$ cat config.mk
export PLATFORM = ihp-sg13g2
export DESIGN_NAME = md_issue_ctrl_flat
export DESIGN_NICKNAME = d
export VERILOG_FILES = /design/src/rtl/md_issue_ctrl_if.sv /design/src/rtl/md_issue_ctrl.sv /design/src/flat_wrapper.sv
export SDC_FILE = /design/constraint.sdc
export NUM_CORES = 1
export LEC_CHECK = 0
export BUFFER_PORTS_ARGS = -buffer_cell sg13g2_buf_1
export CAP_MARGIN = 40
export CORE_ASPECT_RATIO = 0.8
export CORE_MARGIN = 20
export CORE_UTILIZATION = 41
export DETAILED_ROUTE_END_ITERATION = 16
export PLACE_DENSITY = 0.76
export RECOVER_POWER = 50
export SETUP_SLACK_MARGIN = 0.5
export SYNTH_ARGS = -nofsm -noshare
export SYNTH_HDL_FRONTEND = slang
export SYNTH_SLANG_ARGS = --single-unit
$ cat constraint.sdc
create_clock -name clk -period 3.5 [get_ports clk]
set_input_delay 0.35 -clock clk [delete_from_list [all_inputs] [get_ports clk]]
set_output_delay 0.35 -clock clk [all_outputs]
set_load 0.02 [all_outputs]
$ cat src/rtl/md_issue_ctrl_if.sv
// Handshake and multiply-unit bundle between the execute stage, the issue
// controller and the HI/LO multiply/divide unit.
interface md_issue_ctrl_if #(
  parameter int WIDTH = 32
);
  logic             req_valid;
  logic [3:0]       req_op;
  logic [WIDTH-1:0] req_a;
  logic [WIDTH-1:0] req_b;
  logic             cancel;
  logic             req_ready;
  logic             stall;
  logic             md_busy;
  logic [WIDTH-1:0] md_hi;
  logic [WIDTH-1:0] md_lo;
  logic [3:0]       MulOp;
  logic [1:0]       MTHILO;
  logic [WIDTH-1:0] SrcA;
  logic [WIDTH-1:0] SrcB;
  logic [WIDTH-1:0] rd_data;
  logic             rd_valid;

  modport slave (
    input  req_valid, req_op, req_a, req_b, cancel, md_busy, md_hi, md_lo,
    output req_ready, stall, MulOp, MTHILO, SrcA, SrcB, rd_data, rd_valid
  );

  modport master (
    output req_valid, req_op, req_a, req_b, cancel, md_busy, md_hi, md_lo,
    input  req_ready, stall, MulOp, MTHILO, SrcA, SrcB, rd_data, rd_valid
  );
endinterface

$ cat src/rtl/md_issue_ctrl.sv
// Issue/interlock controller in front of the HI/LO multiply/divide unit:
// turns accepted requests into one-cycle strobes and serves HI/LO reads.
module md_issue_ctrl #(
  parameter int         WIDTH   = 32,
  parameter logic [3:0] OP_IDLE = 4'b1111
) (
  input logic             clk,
  input logic             reset,
  md_issue_ctrl_if.slave  bus
);

  typedef enum logic [1:0] {IDLE, ISSUE, WAIT} state_e;

  state_e           state_q, state_d;
  logic [3:0]       op_q, op_d;
  logic [WIDTH-1:0] srcA_q, srcA_d;
  logic [WIDTH-1:0] srcB_q, srcB_d;
  logic [WIDTH-1:0] rdData_q, rdData_d;
  logic             rdValid_q, rdValid_d;

  logic ready;
  logic accept;
  logic isArith;
  logic isMove;
  logic isRead;

  assign ready   = (state_q == IDLE) && !bus.md_busy && !bus.cancel;
  assign accept  = bus.req_valid && ready;
  assign isArith = !bus.req_op[3];
  assign isMove  = (bus.req_op[3:1] == 3'b100);
  assign isRead  = (bus.req_op[3:1] == 3'b101);

  always_ff @(posedge clk) begin
    if (reset) begin
      state_q   <= IDLE;
      op_q      <= OP_IDLE;
      srcA_q    <= '0;
      srcB_q    <= '0;
      rdData_q  <= '0;
      rdValid_q <= 1'b0;
    end else begin
      state_q   <= state_d;
      op_q      <= op_d;
      srcA_q    <= srcA_d;
      srcB_q    <= srcB_d;
      rdData_q  <= rdData_d;
      rdValid_q <= rdValid_d;
    end
  end

  // Moves to HI/LO finish in the issue cycle; arithmetic ops then wait on busy.
  always_comb begin
    state_d = state_q;
    case (state_q)
      IDLE:    if (accept && (isArith || isMove)) state_d = ISSUE;
      ISSUE:   state_d = (bus.cancel || op_q[3]) ? IDLE : WAIT;
      WAIT:    if (!bus.md_busy) state_d = IDLE;
      default: state_d = IDLE;
    endcase
  end

  always_comb begin
    op_d      = op_q;
    srcA_d    = srcA_q;
    srcB_d    = srcB_q;
    rdData_d  = rdData_q;
    rdValid_d = 1'b0;
    if (accept) begin
      if (isArith || isMove) begin
        op_d   = bus.req_op;
        srcA_d = bus.req_a;
      end
      if (isArith) srcB_d = bus.req_b;
      if (isRead) begin
        rdData_d  = bus.req_op[0] ? bus.md_hi : bus.md_lo;
        rdValid_d = 1'b1;
      end
    end
  end

  // Strobes exist only in ISSUE, so they can never outlive a single cycle.
  always_comb begin
    bus.MulOp  = OP_IDLE;
    bus.MTHILO = 2'b11;
    if (state_q == ISSUE && !bus.cancel) begin
      if (!op_q[3]) bus.MulOp  = op_q;
      else          bus.MTHILO = {1'b0, op_q[0]};
    end
  end

  always_comb begin
    bus.req_ready = ready;
    bus.stall     = bus.req_valid && !ready;
    bus.SrcA      = srcA_q;
    bus.SrcB      = srcB_q;
    bus.rd_data   = rdData_q;
    bus.rd_valid  = rdValid_q;
  end

endmodule

$ cat src/flat_wrapper.sv
// flat-port wrapper written by rule: the top's interface ports become plain ports
module md_issue_ctrl_flat 
#(
  parameter int         WIDTH   = 32,
  parameter logic [3:0] OP_IDLE = 4'b1111
)
  (clk, reset, bus_req_valid, bus_req_op, bus_req_a, bus_req_b, bus_cancel, bus_md_busy, bus_md_hi, bus_md_lo, bus_req_ready, bus_stall, bus_MulOp, bus_MTHILO, bus_SrcA, bus_SrcB, bus_rd_data, bus_rd_valid);
  md_issue_ctrl_if #(.WIDTH(WIDTH)) bus_i ();
  input logic clk;
  input logic reset;
  input wire logic [$bits(bus_i.req_valid)-1:0] bus_req_valid;
  input wire logic [$bits(bus_i.req_op)-1:0] bus_req_op;
  input wire logic [$bits(bus_i.req_a)-1:0] bus_req_a;
  input wire logic [$bits(bus_i.req_b)-1:0] bus_req_b;
  input wire logic [$bits(bus_i.cancel)-1:0] bus_cancel;
  input wire logic [$bits(bus_i.md_busy)-1:0] bus_md_busy;
  input wire logic [$bits(bus_i.md_hi)-1:0] bus_md_hi;
  input wire logic [$bits(bus_i.md_lo)-1:0] bus_md_lo;
  output wire logic [$bits(bus_i.req_ready)-1:0] bus_req_ready;
  output wire logic [$bits(bus_i.stall)-1:0] bus_stall;
  output wire logic [$bits(bus_i.MulOp)-1:0] bus_MulOp;
  output wire logic [$bits(bus_i.MTHILO)-1:0] bus_MTHILO;
  output wire logic [$bits(bus_i.SrcA)-1:0] bus_SrcA;
  output wire logic [$bits(bus_i.SrcB)-1:0] bus_SrcB;
  output wire logic [$bits(bus_i.rd_data)-1:0] bus_rd_data;
  output wire logic [$bits(bus_i.rd_valid)-1:0] bus_rd_valid;
  assign bus_i.req_valid = bus_req_valid;
  assign bus_i.req_op = bus_req_op;
  assign bus_i.req_a = bus_req_a;
  assign bus_i.req_b = bus_req_b;
  assign bus_i.cancel = bus_cancel;
  assign bus_i.md_busy = bus_md_busy;
  assign bus_i.md_hi = bus_md_hi;
  assign bus_i.md_lo = bus_md_lo;
  assign bus_req_ready = bus_i.req_ready;
  assign bus_stall = bus_i.stall;
  assign bus_MulOp = bus_i.MulOp;
  assign bus_MTHILO = bus_i.MTHILO;
  assign bus_SrcA = bus_i.SrcA;
  assign bus_SrcB = bus_i.SrcB;
  assign bus_rd_data = bus_i.rd_data;
  assign bus_rd_valid = bus_i.rd_valid;
  md_issue_ctrl #(.WIDTH(WIDTH), .OP_IDLE(OP_IDLE)) u_core (.clk(clk), .reset(reset), .bus(bus_i));
endmodule
== Yosys cells after proc, flatten, opt, wreduce, memory -nomap -nowiden ==
Index checks and enable logic that the tools add are counted.
Word-level totals
  bits in registers: 103
  input bits: 137
  output and inout bits: 105
  word-level logic and storage cells: 42
Operators by class
  equal/unequal tests: 6
  mux-type cells: 10
  bitwise operators: 2
  reduce and logical (&&, ||, !) cells: 18
Operators with widths (count)
  $mux W32: 1
  $mux W2: 5
  $mux W4: 2
  $reduce_and A2 Y1: 4
  $eq A3 B3 Y1 const B: 2
  $logic_and A1 B1 Y1: 6
  $pmux W2 S3: 1
  $logic_not A1 Y1: 4
  $ne A2 B2 Y1 const B: 2
  $eq A2 B1 Y1 const B: 1
  $eq A2 B2 Y1 const B: 1
  $logic_not A2 Y1: 1
  $logic_or A1 B1 Y1: 2
  $not A1 Y1: 2
  $reduce_or A2 Y1: 1
  $mux W1: 1

== Depth between registers and ports, before layout ==
Gate-level depths: netlist of the first run.
  word-level depth: 7
  mapped depth: 8
  mapped depth without buffers: 5

== Worst setup path after synthesis of the first run ==
No wires, ideal clock.
  path kind: input port to flip-flop
  from: input port bus_cancel
  to: register u_core.rdData_q[22], in the netlist u_core.bus.rd_data[22]
  library setup time: 128 ps
  data arrival time: 1169 ps
  data required time: 3372 ps
  slack: 2203 ps
  cell stages on the path: 6
  buffers on the path: 2
  path through: or4_1 buf_4 nor4_2 buf_8 nor2_1 nor3_2
On the way
  cells in the longest elaborated chain, start to end: 4
Ends and longest elaborated chain
  from (decl): line flat_wrapper.sv:15  | input wire logic [$bits(bus_i.cancel)-1:0] bus_cancel;
  $logic_not A1 Y1: line md_issue_ctrl.sv:27  | assign ready = (state_q == IDLE) && !bus.md_busy && !bus.cancel;
  $logic_and A1 B1 Y1: line md_issue_ctrl.sv:27
  $logic_and A1 B1 Y1: line md_issue_ctrl.sv:28  | assign accept = bus.req_valid && ready;
  $reduce_and A2 Y1 (no source line)
  to (signal assigned): line md_issue_ctrl.sv:46  | rdData_q <= rdData_d;
  to (decl): line md_issue_ctrl.sv:18  | logic [WIDTH-1:0] rdData_q, rdData_d;
Every way passes these cells.
A chain may end at the register's enable or synchronous reset.

== Worst setup path after layout of the first run ==
  from: register u_core.state_q[1]
  to: register u_core.rdData_q[29], in the netlist u_core.bus.rd_data[29]
On the way
  cells in the longest elaborated chain, start to end: 5
Ends and longest elaborated chain
  from (decl): line md_issue_ctrl.sv:14  | state_e state_q, state_d;
  from (signal assigned): line md_issue_ctrl.sv:42  | state_q <= state_d;
  $logic_not A2 Y1: line md_issue_ctrl.sv:27
  $logic_and A1 B1 Y1 (2 in a row): line md_issue_ctrl.sv:27
  $logic_and A1 B1 Y1: line md_issue_ctrl.sv:28
  $reduce_and A2 Y1 (no source line)
Every way passes these cells.

==> results.toml, run 1 <==
[clock_network]
clkLatencyLatePin_ns = 0.29
cts.sinks = 103
ctsHoldBuffers = 0
ctsHtreeMaxLevel = 4
cts_setup_buffers = 0
clk_pin_slew_ns = 0.03
cts_buffers = 17
clk_path_buf_depth = 2
cts-root-buf = "buf_8"
cts_tree = "built"
cts.repair.resized = 0

[route]
drt-initial-drc-count = 173
firstDrtPassIters = 4
vias = 4313
ant_nets = 0
detail_route.vias_per_cell = 4.91
remaining_drc_errors = 0
wl_per_cell_um = 24.7
wl_um = 21700

[die]
initial_core_util = 0.422
io_pins = 242
fp.dieH_um = 172
placementRows = 34
dieWidth_um = 205
core-area_mm2 = 0.0211
die_area_mm2 = 0.0352
well_tap_count = 0

[job]
cap_violations = 0

[worst_setup_path]
crit_top_cell = "buf_1"
max_stage_delay_ns = 0.35
endpoint_kind = "flop"
worstPathCellList = "or4_1 > nor4_1 > buf_1 > buf_1 > nor2_1 > nor3_2"
reg2reg_depth = 6
crit_fanout = 8
crit_path_top_delay_cell = "nor4_1"
crit_arrival_ns = 1.75
start_kind = "flop"
crit_type = "reg -> reg"
critPathRequiredTime_ns = 3.66

[global_routing]
first_global_vias = 4699
grt-ovfl-total = 0
grt.total_usage = 0.0822
busiest_layer = "Metal2"
antenna_found_initial = 0
global_route.usage.metal4 = 0
grt_pass1_wl_um = 32500
use_metal3 = 0.145
use_metal2 = 0.189
grt_start_max_net_pins = 17

[yosys]
yosysTopAreaCellShare = 0.567
yosysWarnings = 1
synth_area_leaders = "dfrbpq_1 57%, nand2_1 11%, a21oi_1 6.8%"
syn_inst = 506
ys.flop_type = "dfrbpq_1"
synth_cell_types = 25
synth_area_per_cell_um2 = 17.6
yosysTopAreaCell = "dfrbpq_1"
yosysSeqAreaShare = 0.567
synth_area_mm2 = 0.00890
yosys_register_bits = 103

[final_layout]
nets = 1009
syn_to_final_growth_pct = 35.9
seq_area_mm2 = 0.00505
final_common_cell = "buf_1"
fin_area_mm2 = 0.0121
instances_no_fill = 879
multiInputGateArea_mm2 = 0.00341
drive_above_1_share = 0.0546
nFillCells = 1196
fin_util = 0.574
final_cell_mix = "286 x buf_1, 130 x nand2_1, 103 x dfrbpq_1, 103 x tiehi"
antenna_cells = 0

[sta]
setup_ws_ns = 1.92
tightest_slew_ns = 0.435
setup_viol_count_final = 0
fin_crit_sh = 0.452
max-slew-margin-rel = 0.826
fmax_mhz = 633
finalSetupTns_ns = 0
fanout_violations = 1
finClkSkew_ns = 0.00267
finalHoldWorstSlack_ns = 0.220
rsz0062_at_grt = "no"
hold_violations = 0
period_needed_ns = 1.58
final_max_slew_viol_count = 0

[placement]
gp_congestion = 0.616
dpl_cell_area_mm2 = 0.0113
dpl.hpwl_um = 18400
place_inst = 853
io_buffers = 241
place_ws_ns = 1.68

[min_path]
whs_path_depth = 3
hold_class = "in -> reg"

[power_and_ir_drop]
irDropWorstVdd_v = 0.00874
p_total_mw = 2.81
power.leakage_nw = 610
p_per_area_mw_per_mm2 = 232

[outcome]
violations = "fanout limit"
status = "finished with violations"
## worst max-delay path: cells and delay by family, from the launching register on
family	cells	cell delay, ns
buf+inv	2	0.48
simple gates	4	0.77
flops	1	0.20
## final timing paths
path	startpoint	endpoint	slack, ns
worst min-delay path	bus_req_a[9]	u_core.bus.SrcA[9]$_SDFFE_PP0P_	0.22
worst min register to register	u_core.bus.SrcA[10]$_SDFFE_PP0P_	u_core.bus.SrcA[10]$_SDFFE_PP0P_	0.29
worst max-delay path	u_core.state_q[1]$_SDFFE_PP0P_	u_core.bus.rd_data[29]$_SDFFE_PP0P_	1.92
worst max register to register	u_core.state_q[1]$_SDFFE_PP0P_	u_core.bus.rd_data[29]$_SDFFE_PP0P_	1.92
## final cells by class
cell class | count | area share
Clock buffer | 17 | 0.0619
Clock inverter | 9 | 0.00405
Inverter | 5 | 0.00225
Multi-Input combinational cell | 356 | 0.281
Sequential cell | 103 | 0.417
Tie cell | 103 | 0.0618
Timing Repair Buffer | 286 | 0.172
## cells in the mapped netlist (3+ instances only)
| library cell | n |
|---|---|
| a21oi_1 | 67 |
| buf_1 | 18 |
| buf_2 | 16 |
| buf_4 | 4 |
| buf_8 | 3 |
| dfrbpq_1 | 103 |
| inv_1 | 4 |
| mux2_1 | 32 |
| nand2_1 | 130 |
| nand2b_1 | 6 |
| nor2_1 | 67 |
| nor3_1 | 8 |
| nor3_2 | 30 |
| o21ai_1 | 4 |
## where the power goes
part / switching (mW) / internal (mW) / total [mW]
Combinational: 0.0922 / 0.0641 / 0.156
Sequential: 0.00732 / 1.62 / 1.62
Clock: 0.339 / 0.691 / 1.03
## sequential cells by signal (all words and copies together) (netlist names)
| signal | cells |
|---|---|
| u_core.bus.SrcB | 32 |
| u_core.bus.rd_valid | 1 |
| u_core.op_q | 4 |
| u_core.bus.SrcA | 32 |
| u_core.state_q | 2 |
| u_core.bus.rd_data | 32 |
## cell families (layout without fill, tap and decap cells)
logic type / Yosys count / in the layout / share of synthesized area
muxes: 32 / 32 / 0.0652
DFF: 103 / 103 / 0.567
and+or+nand+nor: 253 / 253 / 0.246
buffers and inverters: 46 / 317 / 0.0487
other: 1 / 103 / 0.000815
AOI/OAI and AO/OA: 71 / 71 / 0.0723
## per-layer routing
layer	wire length, um	vias up
Metal2	10700	1898
Metal4	136	0
Metal5	0	-
Metal3	10800	36
Metal1	-	2379
Note: power is estimated with default switching activity, not from simulation.
==> inputs of run 2 (changes only) <==
==> constraint.sdc (replaced) <==
create_clock -name clk -period 1.5 [get_ports clk]
set_input_delay 0.15 -clock clk [delete_from_list [all_inputs] [get_ports clk]]
set_output_delay 0.15 -clock clk [all_outputs]
set_load 0.02 [all_outputs]
==> results.toml, run 2 (synthesis gave the netlist of run 1 again) <==
[worst_setup_path]
crit_start = "u_core.state_q[0]$_SDFFE_PP0P_"
crit_top_cell = "buf_1"
crit_fanout = 7
start_kind = "flop"
critPathRequiredTime_ns = 1.67
crit_type = "reg -> reg"
crit_path_top_delay_cell = "or4_1"
endpoint_kind = "flop"
worstReg2RegStart = "u_core.state_q[0]$_SDFFE_PP0P_"
crit_arrival_ns = 1.40
max_stage_delay_ns = 0.26
worstPathCellList = "or4_1 > inv_2 > nand3_1 > buf_1 > buf_1 > nand2_1 > a21oi_2"

[die]
dieWidth_um = 205
placementRows = 34
well_tap_count = 0
fp.dieH_um = 172
core-area_mm2 = 0.0211
die_area_mm2 = 0.0352
initial_core_util = 0.422
io_pins = 242

[sta]
tightest_slew_ns = 0.228
finClkSkew_ns = 0.00617
period_needed_ns = 1.23
hold_violations = 0
setup_viol_count_final = 0
finalSetupTns_ns = 0
fin_crit_sh = 0.820
rsz0062_at_grt = "yes"
finalHoldWorstSlack_ns = 0.0237
final_max_slew_viol_count = 0
fanout_violations = 1
max-slew-margin-rel = 0.909
fmax_mhz = 813

[global_routing]
grt.total_usage = 0.0864
first_global_vias = 4806
grt_start_max_net_pins = 17
grt_pass1_wl_um = 34200
antenna_found_initial = 0
grt-ovfl-total = 0

[placement]
io_buffers = 241
dpl.hpwl_um = 18700
gp_congestion = 0.578
place_inst = 873
dpl_cell_area_mm2 = 0.0115

[clock_network]
cts.sinks = 103
clkLatencyLatePin_ns = 0.29
cts_tree = "built"
clk_pin_slew_ns = 0.03
cts_buffers = 17
cts-root-buf = "buf_8"
clk_path_buf_depth = 2
ctsHtreeMaxLevel = 4

[final_layout]
final_cell_mix = "280 x buf_1, 103 x tiehi, 102 x dfrbpq_1, 69 x nand2_1, 61 x nand2_2"
multiInputGateArea_mm2 = 0.00411
final_common_cell = "buf_1"
nFillCells = 1017
nets = 1063
antenna_cells = 0
syn_to_final_growth_pct = 60.3
seq_area_mm2 = 0.00505
fin_area_mm2 = 0.0143
drive_above_1_share = 0.290
instances_no_fill = 933

[route]
metal3WireLength_um = 9890
wl_um = 23900
drt-initial-drc-count = 209
ant_nets = 0
wl_metal4_um = 527
detail_route.vias_per_cell = 4.98
vias = 4650
wl_metal2_um = 13500
wl_per_cell_um = 25.6
remaining_drc_errors = 0
firstDrtPassIters = 4

[outcome]
status = "finished with violations"
violations = "fanout limit"

[power_and_ir_drop]
p_per_area_mw_per_mm2 = 469
p_total_mw = 6.69
power.leakage_nw = 538
irDropWorstVdd_v = 0.00751

[min_path]
hp-start = "bus_req_b[2]"
hold_class = "in -> reg"

[job]
cap_violations = 0
-- run 2: cell types whose count changed in the layout (fill, tap and decap cells not counted), moves of 23 or more --
cell     delta
nand2_1    -61
nand2_2    +61
a21oi_1    -52
a21oi_2    +52
nor2_1     -43
nor2_2     +43
buf_8      +23
-- run 2: final timing paths --
| kind | cells after the start | slack (ns) | to |
|---|---|---|---|
| min reg2reg | 2 | 0.29 | u_core.bus.SrcA[15]$_SDFFE_PP0P_ |
| max | 7 | 0.27 | u_core.bus.SrcA[2]$_SDFFE_PP0P_ |
| max reg2reg | 7 | 0.27 | u_core.bus.SrcA[2]$_SDFFE_PP0P_ |
| min | 3 | 0.02 | u_core.bus.SrcB[2]$_SDFFE_PP0P_ |
-- run 2: worst max-delay path, delay by kind of cell (launching register included) --
kind,cells,cell delay [ns]
AOI/OAI and AO/OA,1,0.07
buffers and inverters,3,0.43
and+or+nand+nor,3,0.43
DFF,1,0.19
-- run 2: cell type report --
| type | count | share of cell area |
|---|---|---|
| multi-input cells | 356 | 0.288 |
| flip-flops and latches | 103 | 0.354 |
| tie cells | 103 | 0.0524 |
| clock inverters | 9 | 0.00343 |
| clock buffers | 17 | 0.0525 |
| inverters | 5 | 0.00216 |
| repair buffers | 340 | 0.248 |
-- run 2: layer usage --
metal   track usage  up-vias  part of all wire
Metal5            0        -          0.000084
Metal4      0.00297        2             0.022
Metal3        0.130       70              0.41
Metal1            -     2491                 -
Metal2        0.225     2087              0.56
-- run 2: power breakdown --
part	switching, mW	internal (mW)
clock	0.797	1.61
combinational	0.269	0.225
sequential	0.0173	3.77
-- run 2: timing repair --
action / CTS / global route
setup buffers: 19 / 13
setup endpoints to repair: 107 / 110
hold buffers: 2 / 0
resized for setup: 174 / 103
pin swaps: 71 / 80
endpoints found under the hold margin: 2 / 0
-- run 2: per-stage QoR --
stage	setup slack (ns)	util
5_1_grt	0.180	0.676
2_1_floorplan	0.348	-
6_report	0.269	0.676
3_5_place_dp	0.143	0.546
3_3_place_gp	0.206	0.546
4_1_cts	0.347	0.644
==> inputs of run 3 (changes only) <==
--- a/config.mk
+++ b/config.mk
@@ -11,7 +11,7 @@
 export CORE_MARGIN = 20
 export CORE_UTILIZATION = 41
 export DETAILED_ROUTE_END_ITERATION = 16
-export PLACE_DENSITY = 0.76
+export PLACE_DENSITY = 0.79
 export RECOVER_POWER = 50
 export SETUP_SLACK_MARGIN = 0.5
 export SYNTH_ARGS = -nofsm -noshare
==> constraint.sdc (replaced) <==
create_clock -name clk -period 1.1 [get_ports clk]
set_input_delay 0.11 -clock clk [delete_from_list [all_inputs] [get_ports clk]]
set_output_delay 0.11 -clock clk [all_outputs]
set_load 0.02 [all_outputs]
==> results.toml, run 3 (synthesis gave the netlist of run 1 again) <==
[worst_setup_path]
reg2reg_depth = 8
critPathRequiredTime_ns = 1.27
critical_path.top_delay_family = "simple AND/OR/NAND/NOR gates"
crit_fanout = 6
crit_top_cell = "buf_4"
crit_path_top_delay_cell = "or4_1"
crit_type = "reg -> reg"
path_depth = 8
worstPathCellList = "or4_1 > buf_4 > inv_4 > nand3_1 > buf_8 > buf_4 > nand2_1 > a21oi_1"
endpoint_kind = "flop"
max_stage_delay_ns = 0.24
cp.buffers_inverters = 4
start_kind = "flop"
crit_arrival_ns = 1.40

[die]
io_pins = 242
dieWidth_um = 205
well_tap_count = 0
die_area_mm2 = 0.0352
core-area_mm2 = 0.0211
initial_core_util = 0.422
placementRows = 34
fp.dieH_um = 172

[power_and_ir_drop]
power.leakage_nw = 479
irDropWorstVdd_v = 0.00672
p_per_area_mw_per_mm2 = 556
p_total_mw = 9.49

[sta]
fanout_violations = 1
setup_ws_ns = -0.131
tightest_slew_ns = 0.239
rsz0062_at_grt = "yes"
hold_violations = 0
setup_viol_count_final = 104
final_max_slew_viol_count = 0
max-slew-margin-rel = 0.905
finClkSkew_ns = 0.00755
fin_crit_sh = 1.12
fmax_mhz = 813
period_needed_ns = 1.23

[global_routing]
grt.total_usage = 0.110
grt_pass1_wl_um = 42700
grt_start_max_net_pins = 17
first_global_vias = 5523
grt-ovfl-total = 0
antenna_found_initial = 0

[clock_network]
ctsHtreeMaxLevel = 4
clk_pin_slew_ns = 0.03
cts-root-buf = "buf_8"
clk_path_buf_depth = 2
cts_buffers = 17
cts_tree = "built"
cts.sinks = 103
clkLatencyLatePin_ns = 0.30

[outcome]
status = "finished with violations"
violations = "fanout limit, setup timing"

[final_layout]
nFillCells = 676
nets = 1192
final_cell_mix = "245 x buf_1, 125 x buf_8, 111 x nand2_1, 103 x tiehi, 94 x dfrbpq_2"
fin_area_mm2 = 0.0171
instances_no_fill = 1062
antenna_cells = 0
final_common_cell = "buf_1"
syn_to_final_growth_pct = 91.6
drive_above_1_share = 0.385

[placement]
dpl_cell_area_mm2 = 0.0118
dpl.hpwl_um = 18800
gp_congestion = 0.596
place_inst = 879
io_buffers = 241

[route]
drt-initial-drc-count = 359
ant_nets = 0
detail_route.vias_per_cell = 5.34
metal3WireLength_um = 11500
wl_metal4_um = 2140
firstDrtPassIters = 4
top_layer = "Metal4"
vias = 5670
wl_metal2_um = 18600
wl_per_cell_um = 30.3
remaining_drc_errors = 0
wl_um = 32200

[min_path]
whs_path_depth = 3
hold_class = "in -> reg"

[job]
cap_violations = 0
[run 3: per-stage QoR]
step                      hold slack [ns]  worst slack (ns)  TNS (ns)  utilization
after CTS                         0.00110           -0.0196    -0.357        0.772
final                              0.0412            -0.131     -5.94        0.808
after detailed placement            0.275            -0.101     -2.99        0.561
after floorplan                     0.216           -0.0521     -2.19            -
after global routing               0.0324            -0.176    -11.70        0.808
after global placement              0.275            -0.106     -3.20        0.561
[run 3: power breakdown]
group	switching [mW]	internal [mW]	total, mW
clock	1.12	2.20	3.32
sequential	0.0399	5.17	5.21
combinational	0.422	0.531	0.954
total	1.58	7.91	9.49
[run 3: repair_timing]
item / CTS / global route
cloned: 0 / 0
endpoints found under the setup margin: 208 / 208
setup buffers: 53 / 40
resized for setup: 386 / 78
hold buffers: 63 / 1
pin swaps: 18 / 42
endpoints found under the hold margin: 63 / 1
[run 3: final timing paths]
path	from	slack, ns	to
hold reg to reg	u_core.bus.SrcB[21]$_SDFFE_PP0P_	0.32	u_core.bus.SrcB[21]$_SDFFE_PP0P_
setup / recovery	u_core.state_q[0]$_SDFFE_PP0P_	-0.13	u_core.bus.SrcA[10]$_SDFFE_PP0P_
setup reg to reg	u_core.state_q[0]$_SDFFE_PP0P_	-0.13	u_core.bus.SrcA[10]$_SDFFE_PP0P_
hold / removal	bus_md_busy	0.04	u_core.state_q[1]$_SDFFE_PP0P_
[run 3: cell type report]
type	instances	area, um2	share of cell area
repair buffers	469	6400	0.375
flip-flops and latches	103	5220	0.306
multi-input cells	356	3840	0.225
clock buffers	17	749	0.0439
tie cells	103	748	0.0438
clock inverters	9	49.0	0.00287
inverters	5	47.2	0.00277
[run 3: per-layer routing]
layer | up-vias | track usage
Metal5 | - | 0
Metal4 | 0 | 0.00504
Metal3 | 252 | 0.147
Metal2 | 2668 | 0.311
Metal1 | 2750 | -
[run 3: worst register-to-register path, stage delays in order (launching register included)]
cell and delay (ns):
dfrbpq_2 0.19, or4_1 0.24, buf_4 0.10, inv_4 0.04, nand3_1 0.15, buf_8 0.14
buf_4 0.09, nand2_1 0.06, a21oi_1 0.09
